===== src/rtl/dds_spi_seq.sv =====
`default_nettype none
// ============================================================================
// Module   : dds_spi_seq
// Purpose  : SPI command engine for DDS register access. Serialises host
//            read/write frames (mode 0, MSB first) to one of NUM_CS devices
//            and returns captured MISO data. With DDS_SPI_SEQ_EN defined a
//            register table can be replayed in a continuous loop.
// Options  : DDS_SPI_SEQ_EN - build the sequence table and replay logic
// Revision : 1.0 - initial release
// ============================================================================
module dds_spi_seq #(
    parameter int DATA_W    = 32,
    parameter int NUM_CS    = 2,
    parameter int CLK_DIV   = 4,
    parameter int SEQ_DEPTH = 16,
    // derived widths, not meant to be overridden
    parameter int CS_W      = (NUM_CS > 1) ? $clog2(NUM_CS) : 1,
    parameter int SEQ_AW    = $clog2(SEQ_DEPTH)
) (
    input  logic                   sys_clk,
    input  logic                   rstn_i,
    input  logic                   cmd_valid,
    output logic                   cmd_ready,
    input  logic                   cmd_rw,
    input  logic [CS_W-1:0]        cmd_cs,
    input  logic [DATA_W-1:0]      cmd_data,
    output logic                   rd_valid,
    output logic [DATA_W-1:0]      rd_data,
    input  logic                   seq_wr_en,
    input  logic [SEQ_AW-1:0]      seq_wr_addr,
    input  logic [CS_W+DATA_W-1:0] seq_wr_data,
    input  logic [SEQ_AW:0]        seq_len,
    input  logic                   seq_run,
    output logic                   seq_busy,
    output logic                   spi_sclk,
    output logic [NUM_CS-1:0]      spi_cs_n,
    output logic                   spi_mosi,
    input  logic                   spi_miso
);

    localparam int CNT_W = $clog2(2 * CLK_DIV) + 1;
    localparam int BIT_W = $clog2(DATA_W) + 1;

    localparam logic [CNT_W-1:0] c_HALF_LAST   = CNT_W'(CLK_DIV - 1);
    localparam logic [CNT_W-1:0] c_PERIOD_LAST = CNT_W'(2 * CLK_DIV - 1);
    localparam logic [BIT_W-1:0] c_BIT_LAST    = BIT_W'(DATA_W - 1);

    localparam logic [2:0] S_IDLE  = 3'd0;
    localparam logic [2:0] S_SETUP = 3'd1;
    localparam logic [2:0] S_SHIFT = 3'd2;
    localparam logic [2:0] S_HOLD  = 3'd3;
    localparam logic [2:0] S_GAP   = 3'd4;

    logic [2:0]        r_state;
    logic              r_cmdReady;
    logic [CNT_W-1:0]  r_cnt;
    logic [BIT_W-1:0]  r_bitCnt;
    logic              r_sclk;
    logic              r_mosi;
    logic [NUM_CS-1:0] r_csN;
    logic              r_rw;
    logic [DATA_W-1:0] r_txSh;
    logic [DATA_W-1:0] r_rxSh;
    logic              r_rdValid;
    logic [DATA_W-1:0] r_rdData;

    logic              w_idle;
    logic              w_startHost;
    logic              w_startSeq;
    logic              w_start;
    logic              w_enterIdle;
    logic [CS_W-1:0]   w_seqCs;
    logic [DATA_W-1:0] w_seqData;
    logic [CS_W-1:0]   w_startCs;
    logic [DATA_W-1:0] w_startData;
    logic              w_startRw;
    logic [NUM_CS-1:0] w_csDec;

    // r_cmdReady is low for one cycle after reset, so IDLE only counts once it is up
    assign w_idle      = (r_state == S_IDLE) && r_cmdReady;
    assign w_startHost = w_idle && cmd_valid;
    assign w_start     = w_startHost || w_startSeq;
    assign w_enterIdle = (r_state == S_GAP) && (r_cnt == c_PERIOD_LAST);

    assign w_startCs   = w_startHost ? cmd_cs   : w_seqCs;
    assign w_startData = w_startHost ? cmd_data : w_seqData;
    assign w_startRw   = w_startHost ? cmd_rw   : 1'b0;

    // One-hot active-low select; an out-of-range index leaves every line high
    always_comb begin
        w_csDec = '1;
        for (int i = 0; i < NUM_CS; i++) begin
            if (w_startCs == CS_W'(i)) begin
                w_csDec[i] = 1'b0;
            end
        end
    end

    // Frame FSM: IDLE -> SETUP -> SHIFT -> HOLD -> GAP, SCLK/MOSI/CS generation
    always_ff @(posedge sys_clk) begin
        if (!rstn_i) begin
            r_state    <= S_IDLE;
            r_cmdReady <= 1'b0;
            r_cnt      <= '0;
            r_bitCnt   <= '0;
            r_sclk     <= 1'b0;
            r_mosi     <= 1'b0;
            r_csN      <= '1;
            r_rw       <= 1'b0;
            r_txSh     <= '0;
            r_rxSh     <= '0;
            r_rdValid  <= 1'b0;
            r_rdData   <= '0;
        end else begin
            r_rdValid  <= 1'b0;
            r_cmdReady <= 1'b0;
            case (r_state)
                S_IDLE: begin
                    if (w_start) begin
                        r_state  <= S_SETUP;
                        r_cnt    <= '0;
                        r_bitCnt <= '0;
                        r_rw     <= w_startRw;
                        r_csN    <= w_csDec;
                        r_mosi   <= w_startData[DATA_W-1];
                        r_txSh   <= {w_startData[DATA_W-2:0], 1'b0};
                    end else begin
                        r_cmdReady <= 1'b1;
                    end
                end
                S_SETUP: begin
                    if (r_cnt == c_HALF_LAST) begin
                        r_state <= S_SHIFT;
                        r_cnt   <= '0;
                        r_sclk  <= 1'b1;
                        r_rxSh  <= {r_rxSh[DATA_W-2:0], spi_miso};
                    end else begin
                        r_cnt <= r_cnt + CNT_W'(1);
                    end
                end
                S_SHIFT: begin
                    if (r_cnt == c_HALF_LAST) begin
                        // falling edge: present the next bit
                        r_sclk <= 1'b0;
                        r_mosi <= r_txSh[DATA_W-1];
                        r_txSh <= {r_txSh[DATA_W-2:0], 1'b0};
                        r_cnt  <= r_cnt + CNT_W'(1);
                    end else if (r_cnt == c_PERIOD_LAST) begin
                        r_cnt <= '0;
                        if (r_bitCnt == c_BIT_LAST) begin
                            r_state <= S_HOLD;
                        end else begin
                            // rising edge: sample the slave
                            r_sclk   <= 1'b1;
                            r_rxSh   <= {r_rxSh[DATA_W-2:0], spi_miso};
                            r_bitCnt <= r_bitCnt + BIT_W'(1);
                        end
                    end else begin
                        r_cnt <= r_cnt + CNT_W'(1);
                    end
                end
                S_HOLD: begin
                    if (r_cnt == c_HALF_LAST) begin
                        r_state <= S_GAP;
                        r_cnt   <= '0;
                        r_csN   <= '1;
                        r_mosi  <= 1'b0;
                        if (r_rw) begin
                            r_rdValid <= 1'b1;
                            r_rdData  <= r_rxSh;
                        end
                    end else begin
                        r_cnt <= r_cnt + CNT_W'(1);
                    end
                end
                S_GAP: begin
                    if (r_cnt == c_PERIOD_LAST) begin
                        r_state    <= S_IDLE;
                        r_cnt      <= '0;
                        r_cmdReady <= 1'b1;
                    end else begin
                        r_cnt <= r_cnt + CNT_W'(1);
                    end
                end
                default: begin
                    r_state <= S_IDLE;
                end
            endcase
        end
    end

`ifdef DDS_SPI_SEQ_EN
    logic [CS_W+DATA_W-1:0] r_seqMem [SEQ_DEPTH];
    logic [SEQ_AW-1:0]      r_seqPtr;
    logic                   r_seqBusy;
    logic [SEQ_AW:0]        w_ptrNext;
    logic                   w_seqWrap;

    // Host always wins; the table is only consulted on an otherwise idle cycle
    assign w_startSeq = w_idle && !cmd_valid && seq_run && (seq_len != '0);
    assign w_seqCs    = r_seqMem[r_seqPtr][CS_W+DATA_W-1:DATA_W];
    assign w_seqData  = r_seqMem[r_seqPtr][DATA_W-1:0];
    assign w_ptrNext  = {1'b0, r_seqPtr} + (SEQ_AW+1)'(1);
    // >= also recovers when seq_len is shrunk below the current pointer
    assign w_seqWrap  = (w_ptrNext >= seq_len) || (&r_seqPtr);
    assign seq_busy   = r_seqBusy;

    // Table storage; async read means a same-cycle write is seen one fetch later
    always_ff @(posedge sys_clk) begin
        if (seq_wr_en) begin
            r_seqMem[seq_wr_addr] <= seq_wr_data;
        end
    end

    // Replay pointer and busy flag
    always_ff @(posedge sys_clk) begin
        if (!rstn_i) begin
            r_seqPtr  <= '0;
            r_seqBusy <= 1'b0;
        end else if (w_startSeq) begin
            r_seqBusy <= 1'b1;
            r_seqPtr  <= w_seqWrap ? '0 : r_seqPtr + SEQ_AW'(1);
        end else if ((w_enterIdle || w_idle) && !seq_run) begin
            r_seqBusy <= 1'b0;
            r_seqPtr  <= '0;
        end
    end
`else
    logic w_unusedSeq;

    assign w_startSeq  = 1'b0;
    assign w_seqCs     = '0;
    assign w_seqData   = '0;
    assign seq_busy    = 1'b0;
    assign w_unusedSeq = ^{seq_wr_en, seq_wr_addr, seq_wr_data, seq_len, seq_run, w_enterIdle};
`endif

    assign cmd_ready = r_cmdReady;
    assign rd_valid  = r_rdValid;
    assign rd_data   = r_rdData;
    assign spi_sclk  = r_sclk;
    assign spi_cs_n  = r_csN;
    assign spi_mosi  = r_mosi;

endmodule
`default_nettype wire


===== config.mk =====
export PLATFORM = ihp-sg13g2
export DESIGN_NAME = dds_spi_seq
export DESIGN_NICKNAME = d
export VERILOG_FILES = /design/src/rtl/dds_spi_seq.sv
export SDC_FILE = /design/constraint.sdc
export NUM_CORES = 1
export LEC_CHECK = 0
export BUFFER_PORTS_ARGS = -buffer_cell sg13g2_buf_2
export CORE_UTILIZATION = 55
export DETAILED_ROUTE_END_ITERATION = 7
export PLACE_DENSITY = 0.87
export SLEW_MARGIN = 40
export SYNTH_ARGS = -nofsm -noshare
export SYNTH_HDL_FRONTEND = slang
export SYNTH_SLANG_ARGS = --single-unit

===== constraint.sdc =====
create_clock -name sys_clk -period 1.4 [get_ports sys_clk]
set_input_delay 0.21 -clock sys_clk [delete_from_list [all_inputs] [get_ports sys_clk]]
set_output_delay 0.21 -clock sys_clk [all_outputs]
set_load 0.05 [all_outputs]

; ---- Yosys cells after proc, flatten, opt, wreduce, memory -nomap -nowiden
; Index checks and enable logic that the tools add are counted.
[classes]
reduce_logical = 20
n_eq_ne = 18
add_sub_neg = 2
mux = 45
[ops]
columns = op, n
row1 = 32-bit 2-to-1 mux, 6
row2 = 32-bit one-hot mux with 2 select lines, 2
row3 = 6-bit 2-to-1 mux, 4
row4 = 3-bit 2-to-1 mux, 7
row5 = 4-bit 2-to-1 mux, 4
row6 = "2-bit inequality test, second input constant", 8
row7 = 4-bit one-hot mux with 4 select lines, 1
row8 = 3-bit one-hot mux with 5 select lines, 1
row9 = 1-bit 2-to-1 mux, 13
row10 = 6-bit one-hot mux with 2 select lines, 1
row11 = 3-bit AND reduction, 4
row12 = 5-bit AND reduction, 2
row13 = 4-bit AND reduction, 2
row14 = 7-bit AND reduction, 1
row15 = "6-bit by 1-bit adder with 6-bit output, second input constant", 1
row16 = "3-bit by 2-bit == test with 1-bit output, second input constant", 2
row17 = "6-bit by 5-bit == test with 1-bit output, second input constant", 1
row18 = "3-bit inequality test, second input constant", 2
row19 = 2-bit nonzero test, 3
row20 = "4-bit by 1-bit adder with 4-bit output, second input constant", 1
row21 = "4-bit by 2-bit == test with 1-bit output, second input constant", 1
row22 = "4-bit by 3-bit == test with 1-bit output, second input constant", 1
row23 = 2-bit 2-to-1 mux, 2
row24 = 1-bit one-hot mux with 2 select lines, 2
row25 = 11 further kinds, 13
[totals]
ff_bits = 116
input_bits = 82

; ---- Longest topological paths before layout
; Gate-level depths: netlist of run 1.
[logic_depth]
ltp_word = 7
depth_mapped = 9
mapped_depth_nobuf = 5

; ---- Least setup slack after synthesis of run 1
; OpenSTA, ideal clock, no wires.
[synth_timing]
path_type = register -> register
startpoint = reg r_cnt[0]
endpoint = reg r_rdData[8], in the netlist rd_data[8]
stages_incl_launch_ff = 10
arrival_ns = 1.085
setup_slack_ns = 0.198
required_time_ns = 1.283
setup_ns = 0.117
cell_sequence = dfrbpq_1 -> buf_8 -> nand3b_1 -> buf_4 -> nor2_2 -> and4_1 -> buf_8 -> buf_8 -> mux2_1 -> and2_1
[synth_between]
elab_chain_len = 2
[synth_lines]
columns = item, line_no
row1 = "start, declared", 56  ; logic [CNT_W-1:0] r_cnt;
row2 = "start signal, assigned", 138  ; r_cnt <= r_cnt + CNT_W'(1);
row3 = "start signal, assigned", 147  ; r_cnt <= r_cnt + CNT_W'(1);
row4 = "start signal, assigned", 159  ; r_cnt <= r_cnt + CNT_W'(1);
row5 = 4-bit by 2-bit == test with 1-bit output, 163  ; if (r_cnt == c_HALF_LAST) begin
row6 = 3-bit AND reduction (no line), n/a
row7 = "end signal, assigned", 170  ; r_rdData <= r_rxSh;
row8 = "end, declared", 65  ; logic [DATA_W-1:0] r_rdData;
; Every way passes these cells.
; A chain may end at the register's enable or synchronous reset.

; ---- Worst setup path in the final report of run 1
[layout_timing]
startpoint = reg r_cnt[1]
endpoint = reg r_txSh[29]
[layout_between]
elab_chain_len = 3
[layout_lines]
columns = item, line_no
row1 = 4-bit by 2-bit == test with 1-bit output, 142  ; if (r_cnt == c_HALF_LAST) begin
row2 = 2-bit inequality test (no line), n/a
row3 = 3-bit AND reduction (no line), n/a
row4 = "end signal, assigned", 126  ; r_txSh <= {w_startData[DATA_W-2:0], 1'b0};
row5 = "end signal, assigned", 146  ; r_txSh <= {r_txSh[DATA_W-2:0], 1'b0};
row6 = "end, declared", 62  ; logic [DATA_W-1:0] r_txSh;
; Every way passes these cells.

==> out/metrics.csv, run 1 <==
stage,metric,value,unit
run_status,status,"complete, but fails checks",
run_status,violations,max-fanout violations,
worst_setup_path,start_kind,flip-flop,
worst_setup_path,end_kind,flip-flop,
hold_path,hold_path_class,in -> reg,
detailed_routing,vias,4413,
detailed_routing,drc_errors,0,
placed_design,port-buffer-count,75,
yosys,syn_area,10400,µm²
timing,hold_viol,0,
worst_setup_path,worst_path_max_delay_cell,dfrbpq_1,
yosys,synth_area_leaders,"dfrbpq_1, mux2_1, and2_1",
timing,setup_viol,0,
placed_design,gp_congestion,0.474,
yosys,yosysTopAreaCell,dfrbpq_1,
floorplan,core.rowCount,35,
global_routing,grt_first_pass_wirelength,28.6,mm
yosys,synth_compound_area_share,4.05,%
clock_network,clk_latency,420,ps
pwr,p_per_area,721,nW/µm²
final_layout,final_cells,826,
clock_network,path_clk_slew,40,ps
placed_design,place_hpwl,13.4,mm
timing,fin_worst_skew,11.5,ps
yosys,synth.area.mux_share,16.4,%
timing,period_minus_slack,1330,ps
yosys,syn_avg_cell_area,19.4,µm²
timing,fanout_violations,1,
yosys,synthXorXnorAreaFrac,0.279,%
detailed_routing,route.metal4.wl,591,µm
worst_setup_path,crit_path_max_fanout,4,
final_layout,final_cell_mix,"dfrbpq_1, tiehi, mux2_1",
detailed_routing,totalWireLength,18.0,mm
yosys,synth-seq-cells,115,
worst_setup_path,max_stage_delay,220,ps
yosys,yosys.area.top_type_share,54.2,%
final_layout,drive_above_1_share,18.4,%
final_layout,area_growth,25.5,%
worst_setup_path,crit_arrival,1610,ps
placed_design,post-place-cells,752,
yosys,synth-simple-area-share,19.6,%
yosys,ys_types,33,
detailed_routing,wirelength_metal2,10.4,mm
yosys,netlist_instances,537,
worst_setup_path,path_class,reg -> reg,
worst_setup_path,cp.depth,9,
worst_setup_path,r2r_cells,9,
floorplan,fp.dieW,172,µm
final_layout,nFillCells,818,
clock_network,cts_buffers,49,
timing,relSlewSlack,89.6,%
yosys,yosys_warnings,1,
global_routing,grt_overflow_total,0,
worst_setup_path,crit_family,simple AND/OR/NAND/NOR gates,
yosys,synth_comb_area_leader,simple AND/OR/NAND/NOR gates,
floorplan,coreArea,18100,µm²
detailed_routing,drtIter0Drc,255,
worst_setup_path,cp.buffers_inverters,4,
yosys,ys.flop_type,dfrbpq_1,
clock_network,cts_num_sinks,115,
clock_network,cts_tree,done,
timing,finalSetupTns,0,ps
worst_setup_path,crit_required,1690,ps
placed_design,place_ws,-54.6,ps
timing,finalCritPeriodShare,94.7,%
floorplan,start_util,57.4,%
timing,worst_pin_slew,262,ps
detailed_routing,ant_nets,0,
worst_setup_path,crit_chain,"nand3b_1, nor2_2, buf_2, o21ai_1, buf_2, buf_1, buf_1, nor2b_1, nor3_1",
floorplan,die_h,172,µm
run,maxCapViolCount,0,
global_routing,grt_pass1_vias,4562,
timing,slew_violations,0,
timing,max_clock_freq,754,MHz
pwr,p_leak,397,nW
final_layout,nets,897,
timing,fin_ws,73.6,ps
clock_network,root_buffer,buf_4,
detailed_routing,viasPerCell,5.34,
global_routing,grt_max_degree,17,
floorplan,die-area,29700,µm²
floorplan,nWellTaps,0,
global_routing,antenna_found_initial,0,
floorplan,io_pins,121,
pwr,vdd_drop_max,11.2,mV
detailed_routing,wire_per_inst,21.8,µm
final_layout,diodes,0,
clock_network,clk_path_buf_depth,3,
global_routing,grtUsageTotal,8.40,%
detailed_routing,wl_metal3,6.99,mm
detailed_routing,first_pass_iters,4,
clock_network,cts_max_level,5,
hold_path,whs_path_depth,2,
yosys,ys_seq_area_share,54.2,%
-- Yosys cell counts (2+ instances only) --
cell,instances
buf_4,7
a21o_1,3
mux2_1,94
a221oi_1,4
dfrbpq_1,115
inv_1,12
nand3_1,8
nor2_1,44
and3_1,2
buf_1,20
nor2_2,3
or3_1,2
a21oi_1,14
buf_2,6
nor3_1,34
buf_8,8
nor2b_1,34
a22oi_1,6
o21ai_1,13
and2_1,69
nand2b_1,8
nand4_1,2
and4_1,3
or2_1,3
nand2_1,15
-- final cells by class --
| class | instances | area [µm²] | area share [%] |
|---|---|---|---|
| flip-flops and latches | 115 | 5630 | 43.2 |
| clock buffers | 49 | 856 | 6.57 |
| repair buffers | 154 | 1380 | 10.6 |
| multi-input cells | 367 | 4190 | 32.1 |
| clock inverters | 13 | 70.8 | 0.543 |
| tie cells | 116 | 842 | 6.46 |
| inverters | 12 | 65.3 | 0.501 |
-- power by group --
| part | total, mW | internal (mW) | switching, mW |
|---|---|---|---|
| sequential | 5.07 | 4.93 | 0.143 |
| clock | 2.76 | 1.72 | 1.04 |
| combinational | 1.58 | 0.755 | 0.822 |
-- worst paths after layout --
check                                  from     endpoint  slack, ps
worst min-delay path                 rstn_i  spi_cs_n[1]         20
worst max-delay path               r_cnt[1]   r_txSh[29]         70
worst max register to register     r_cnt[1]   r_txSh[29]         70
worst min register to register  r_bitCnt[5]  r_bitCnt[5]        280
-- sequential cells by signal, summed over array words and instances (netlist names) --
signal and count:
r_bitCnt 6, r_txSh 31, rd_valid 1, rd_data 32, spi_cs_n 2, r_cnt 4
cmd_ready 1, r_rxSh 32, spi_mosi 1, r_rw 1, spi_sclk 1, r_state 3
-- through the flow --
| stage | util, % | total power [mW] | hold WS [ps] | cell area [µm²] |
|---|---|---|---|---|
| 3_5_place_dp | 66.0 | 6.62 | 276 | 12000 |
| 5_1_grt | 72.1 | 9.81 | 8.42 | 13000 |
| 6_report | 72.1 | 9.41 | 23.9 | 13000 |
| 4_1_cts | 71.5 | 9.38 | 2.31 | 12900 |
| 3_3_place_gp | 66.0 | 6.52 | 274 | 11900 |
| 2_1_floorplan | - | 6.28 | 259 | 11200 |
-- cell families after synthesis --
kind of cell              count (synthesis)
muxes                                    94
and+or+nand+nor                         230
xor gates and xnor gates                  2
DFF                                     115
other                                     2
buffers and inverters                    53
AOI/OAI and AO/OA                        41
-- per-layer routing --
layer	global-route usage [%]	share of wire [%]
Metal5	0	0
Metal4	0.0764	3.3
Metal3	11.8	39
Metal2	22.9	58
-- timing repair --
action / in CTS / in global routing
hold buffers: 2 / 1
hold endpoints to repair: 2 / 1
gates resized for setup: 2 / 8
pin swaps: 1 / 4
setup buffers: 1 / 8
setup endpoints to repair: 13 / 62
Power figures use the tool's default switching activity.
==> run 2: changes to the inputs <==
--- a/config.mk
+++ b/config.mk
@@ -5,6 +5,7 @@
 export SDC_FILE = /design/constraint.sdc
 export NUM_CORES = 1
 export LEC_CHECK = 0
+export ABC_AREA = 1
 export BUFFER_PORTS_ARGS = -buffer_cell sg13g2_buf_2
 export CORE_UTILIZATION = 55
 export DETAILED_ROUTE_END_ITERATION = 7
==> out/metrics.csv, run 2 <==
stage,metric,value,unit,change
run_status,status,"complete, but fails checks",,
run_status,violations,max-fanout violations,,
clock_network,root_buffer,buf_8,,
pwr,p_per_area,1030,nW/µm²,+43%
worst_setup_path,path_class,reg -> reg,,
clock_network,clk_path_buf_depth,3,,unchanged
clock_network,cts_max_level,5,,unchanged
worst_setup_path,crit_path_max_fanout,8,,+4
timing,worst_pin_slew,289,ps,+26.9 ps
yosys,syn_area,10700,µm²,+2.9%
yosys,netlist_instances,686,,+28%
run,maxCapViolCount,0,,unchanged
floorplan,die_h,174,µm,+1.1%
yosys,synth-seq-cells,115,,unchanged
global_routing,grt_first_pass_wirelength,30.1,mm,+5.3%
global_routing,grtUsageTotal,8.38,%,-0.014 points
yosys,yosys.area.top_type_share,52.7,%,-1.5 points
floorplan,nWellTaps,0,,unchanged
detailed_routing,ant_nets,0,,unchanged
clock_network,cts_buffers,49,,unchanged
worst_setup_path,start_kind,flip-flop,,
worst_setup_path,crit_required,1640,ps,-50 ps
placed_design,place_area,12200,µm²,+2.0%
global_routing,grt_pass1_vias,4918,,+7.8%
final_layout,area_growth,29.4,%,
floorplan,io_pins,121,,unchanged
hold_path,hold_path.startpoint,cmd_rw,,
worst_setup_path,cp-startpoint,r_state[0],,
clock_network,path_clk_slew,20,ps,-20 ps
timing,whs,27.1,ps,+3.16 ps
yosys,synth_area_leaders,"dfrbpq_1, a21oi_1, o21ai_1",,
detailed_routing,wire_per_inst,19.4,µm,-11%
detailed_routing,drtIter0Drc,294,,+15%
floorplan,core.rowCount,36,,+2.9%
placed_design,place_hpwl,13.4,mm,+0.46%
detailed_routing,wl_metal3,7.47,mm,+6.8%
final_layout,drive_above_1_share,24.1,%,+5.7 points
yosys,yosysTopAreaCell,dfrbpq_1,,
pwr,pwr-share-seq,41.9,%,-12 points
timing,setup_viol,0,,unchanged
final_layout,final_cell_mix,"dfrbpq_1, tiehi, a21oi_1",,
final_layout,final_cell_area,13800,µm²,+6.1%
worst_setup_path,r2r-start,r_state[0],,
pwr,internal_power,10.5,mW,+41%
floorplan,fp.dieW,174,µm,+1.1%
detailed_routing,viasPerCell,5.14,,-3.8%
timing,fin_worst_skew,6.04,ps,-5.44 ps
detailed_routing,wirelength_metal2,10.8,mm,+3.9%
yosys,synth_commonest_cells,"dfrbpq_1, a21oi_1, inv_1, o21ai_1, nor2_2",,
yosys,yosys_warnings,1,,unchanged
pwr,vdd_drop_max,13.2,mV,+18%
detailed_routing,maxUsedRoutingLayer,Metal5,,
detailed_routing,drc_errors,0,,unchanged
clock_network,hold_buffers,0,,-2
clock_network,clk_latency,360,ps,-60 ps
global_routing,grt_max_degree,17,,unchanged
timing,fanout_violations,1,,unchanged
pwr,combPwrFrac,24.8,%,+8.0 points
yosys,syn_avg_cell_area,15.6,µm²,-19%
pwr,swShare,26.6,%,+5.3 points
timing,max_clock_freq,780,MHz,+3.5%
floorplan,die-area,30400,µm²,+2.3%
floorplan,coreArea,18900,µm²,+4.3%
yosys,ys.flop_type,dfrbpq_1,,
detailed_routing,route.metal4.wl,462,µm,-22%
detailed_routing,first_pass_iters,4,,unchanged
clock_network,cts_tree,done,,
timing,hold_viol,0,,unchanged
final_layout,diodes,0,,unchanged
floorplan,start_util,56.6,%,-0.79 points
worst_setup_path,crit_arrival,1520,ps,-90 ps
final_layout,finish.utilization,73.3,%,+1.2 points
detailed_routing,vias,4977,,+13%
hold_path,hold_path_class,in -> reg,,
clock_network,cts_num_sinks,115,,unchanged
final_layout,nets,1039,,+16%
detailed_routing,totalWireLength,18.8,mm,+4.3%
pwr,p_leak,419,nW,+5.3%
timing,slew_violations,0,,unchanged
global_routing,antenna_found_initial,0,,unchanged
timing,relSlewSlack,88.5,%,-1.1 points
worst_setup_path,end_kind,flip-flop,,
yosys,ys_seq_area_share,52.7,%,-1.5 points
placed_design,gp_congestion,0.479,,+0.99%
yosys,synth.most_common_cell,dfrbpq_1,,
pwr,p_clk_share,33.3,%,+4.0 points
timing,period_minus_slack,1280,ps,-44.6 ps
pwr,power_switching,3.79,mW,+89%
timing,finalCritPeriodShare,91.6,%,-3.2 points
global_routing,grt_overflow_total,0,,unchanged
yosys,ys_types,25,,-24%
placed_design,port-buffer-count,75,,unchanged
run 2: layout make-up:
class / instances / area, µm²
flip-flops and latches: 115 / 5630
fillers: 828 / 5050
multi-input cells: 434 / 3950
clock buffers: 49 / 1500
repair buffers: 154 / 1350
tie cells: 116 / 842
inverters: 87 / 483
clock inverters: 13 / 70.8
run 2: routing by layer:
layer / up-vias / track usage, %
Metal1: 2735 / -
Metal2: 2123 / 23.0
Metal3: 116 / 11.8
Metal4: 3 / 0
Metal5: - / 0
run 2: worst paths after layout:
| path | to | slack [ps] | depth (start not counted) |
|---|---|---|---|
| max | r_rxSh[12] | 120 | 9 |
| min | r_rw | 30 | 3 |
| max reg2reg | r_rxSh[12] | 120 | 9 |
| min reg2reg | rd_data[8] | 280 | 2 |
run 2: through the flow:
stage	setup slack (ps)	instances	TNS (ps)	total power [mW]
3_3_place_gp	127	903	0	9.25
2_1_floorplan	273	800	0	8.81
3_5_place_dp	88.5	903	0	9.40
5_1_grt	-12.0	968	-41.6	15.0
4_1_cts	51.3	965	0	14.2
6_report	118	968	0	14.3
run 2: power groups by stage:
stage / Sequential (mW) / Combinational, mW / Clock [mW]
finish: 5.98 / 3.54 / 4.74
global route: 6.05 / 3.96 / 4.97
detailed placement: 6.01 / 3.39 / 0
CTS: 5.98 / 3.44 / 4.78
global placement: 5.98 / 3.27 / 0
floorplan: 5.98 / 2.84 / 0
run 2: cell families after synthesis:
kind of cell / synth area share (%)
simple gates: 21.4
compound gates: 15.5
buf+inv: 10.3
flops: 52.7
other cells: 0.136
run 2: critical path, stage by stage (launching register included):
cell	delay, ps
dfrbpq_1	230
inv_1	80
nor2_2	100
nand2_1	100
o21ai_1	150
buf_4	160
buf_2	140
nand3_1	140
nand2_2	50
nor2_2	30
run 2: what timing repair did:
action | in CTS | in global routing
endpoints found under the setup margin | 0 | 55
gates resized for setup | 0 | 15
setup buffers | 0 | 3
==> run 3: changes to the inputs <==
--- a/config.mk
+++ b/config.mk
@@ -7,9 +7,9 @@
 export LEC_CHECK = 0
 export ABC_AREA = 1
 export BUFFER_PORTS_ARGS = -buffer_cell sg13g2_buf_2
-export CORE_UTILIZATION = 55
+export CORE_UTILIZATION = 50
 export DETAILED_ROUTE_END_ITERATION = 7
-export PLACE_DENSITY = 0.87
+export PLACE_DENSITY = 0.8
 export SLEW_MARGIN = 40
 export SYNTH_ARGS = -nofsm -noshare
 export SYNTH_HDL_FRONTEND = slang
==> out/metrics.csv, run 3 (synthesis gave the netlist of run 2 again) <==
stage,metric,value,unit,change
run_status,status,"complete, but fails checks",,
run_status,violations,max-fanout violations,,
global_routing,grt_overflow_total,0,,unchanged
hold_path,hold_end,r_rw,,
floorplan,coreArea,21000,µm²,+11%
final_layout,seq_area,5630,µm²,unchanged
worst_setup_path,path_class,reg -> reg,,
clock_network,cts_max_level,5,,unchanged
placed_design,place_hpwl,13.0,mm,-3.1%
floorplan,die_h,181,µm,+3.9%
floorplan,fp.dieW,181,µm,+3.9%
clock_network,cts_num_sinks,115,,unchanged
detailed_routing,drc_errors,0,,unchanged
pwr,p_per_area,1020,nW/µm²,-1.1%
final_layout,final_cells,973,,+0.52%
placed_design,post-place-cells,908,,+0.55%
clock_network,path_clk_slew,20,ps,about the same
placed_design,place_area,12300,µm²,+1.1%
global_routing,grt_pass1_vias,4823,,-1.9%
hold_path,whs_path_depth,3,,unchanged
timing,hold_viol,0,,unchanged
global_routing,antenna_found_initial,0,,unchanged
worst_setup_path,r2r_setup_slack,140,ps,+20 ps
worst_setup_path,crit_required,1640,ps,about the same
detailed_routing,viasPerCell,4.94,,-4.0%
worst_setup_path,crit_arrival,1490,ps,-30 ps
worst_setup_path,end_kind,flip-flop,,
run,maxCapViolCount,0,,unchanged
floorplan,core.rowCount,38,,+5.6%
clock_network,cts_buffers,49,,unchanged
placed_design,port-buffer-count,75,,unchanged
final_layout,diodes,0,,unchanged
timing,slew_violations,0,,unchanged
pwr,vdd_drop_max,18.4,mV,+39%
global_routing,grt_max_degree,17,,unchanged
global_routing,grt_first_pass_wirelength,28.9,mm,-4.2%
detailed_routing,route.metal4.wl,348,µm,-25%
worst_setup_path,start_kind,flip-flop,,
timing,period_minus_slack,1260,ps,-24.8 ps
floorplan,start_util,51.0,%,-5.6 points
hold_path,hold_path_class,in -> reg,,
worst_setup_path,r2r_cells,8,,-1
detailed_routing,wl_metal3,7.15,mm,-4.3%
floorplan,io_pins,121,,unchanged
final_layout,nFillCells,1039,,+25%
clock_network,cts_tree,done,,
worst_setup_path,r2r-start,r_state[2],,
clock_network,root_buffer,buf_8,,
detailed_routing,wire_per_inst,18.1,µm,-6.9%
final_layout,drive_above_1_share,24.5,%,+0.39 points
pwr,p_leak,533,nW,+27%
final_layout,nets,1044,,+0.48%
pwr,finalPower,14.2,mW,-0.36%
timing,setup_viol,0,,unchanged
placed_design,gp_congestion,0.487,,+1.7%
final_layout,multiInputGateArea,3940,µm²,-0.14%
timing,finalSetupTns,0,ps,unchanged
floorplan,die-area,32800,µm²,+8.0%
final_layout,area_growth,30.4,%,
timing,max_clock_freq,796,MHz,+2.0%
worst_setup_path,crit_path_max_fanout,8,,unchanged
timing,finalCritPeriodShare,89.8,%,-1.8 points
detailed_routing,wirelength_metal2,10.1,mm,-7.0%
timing,fin_worst_skew,8.24,ps,+2.20 ps
detailed_routing,first_pass_iters,4,,unchanged
clock_network,clk_latency,360,ps,about the same
clock_network,clk_path_buf_depth,3,,unchanged
timing,fanout_violations,1,,unchanged
final_layout,final_cell_mix,"dfrbpq_1, tiehi, a21oi_1",,
final_layout,final_cell_area,13900,µm²,+0.79%
detailed_routing,ant_nets,0,,unchanged
floorplan,nWellTaps,0,,unchanged
global_routing,grtUsageTotal,7.44,%,-0.94 points
worst_setup_path,r2r_end,r_txSh[22],,
timing,worst_pin_slew,267,ps,-21.6 ps
detailed_routing,vias,4804,,-3.5%
timing,relSlewSlack,89.3,%,+0.86 points
detailed_routing,drtIter0Drc,200,,-32%
detailed_routing,totalWireLength,17.6,mm,-6.4%
hold_path,hold_path.startpoint,cmd_rw,,
-- run 3: changes by cell type in the layout (fill, tap and decap cells not counted), sizes merged --
cell,previous run,this run
buf,203,208
-- run 3: critical path: stages, from the launching register on --
cell and delay (ps):
dfrbpq_1 230, nor2_2 80, nand2_2 70, buf_1 160
buf_1 190, buf_1 190, nor2b_1 60, a21oi_1 80
a21oi_1 80
-- run 3: area by class of cell --
type | count | share of cell area (%)
flip-flops and latches | 115 | 40.4
multi-input cells | 434 | 28.3
clock buffers | 49 | 10.8
repair buffers | 159 | 10.5
tie cells | 116 | 6.04
inverters | 87 | 3.45
clock inverters | 13 | 0.508
-- run 3: how the worst max path moves through the flow --
| stage | from | to | slack [ps] | cells past startpoint |
|---|---|---|---|---|
| global route | r_state[2] | r_txSh[21] | -9 | 8 |
| floorplan | cmd_ready | r_txSh[10] | 270 | 8 |
| detailed placement | r_state[0] | r_rxSh[11] | 70 | 9 |
| CTS | r_cnt[0] | r_rxSh[7] | 50 | 11 |
| global placement | r_state[0] | r_rxSh[1] | 90 | 9 |
| finish | r_state[2] | r_txSh[22] | 140 | 8 |
-- run 3: power breakdown --
group / switching [mW] / internal [mW]
clock: 1.28 / 3.40
sequential: 0.346 / 5.63
combinational: 2.05 / 1.50
-- run 3: what timing repair did --
action                                  in CTS  in global routing
hold endpoints to repair                     0                  0
endpoints found under the setup margin       0                 47
hold buffers                                 0                  0
setup buffers                                0                  3
resized for setup                            0                 12
-- run 3: metrics by stage --
stage                     util (%)  setup WS, ps  hold slack (ps)
final                         66.5           143             35.3
after global routing          66.5         -8.76             18.8
after CTS                     66.3          53.4             11.9
after detailed placement      58.8          71.5              279
after global placement        58.8          87.4              275
after floorplan                  -           273              267
-- run 3: metal layers --
| metal | track usage (%) | vias up | part of all wire, % |
|---|---|---|---|
| Metal2 | 19.8 | 1999 | 57 |
| Metal1 | - | 2755 | - |
| Metal4 | 0 | 0 | 2.0 |
| Metal3 | 11.0 | 50 | 41 |
| Metal5 | 0 | - | 0 |
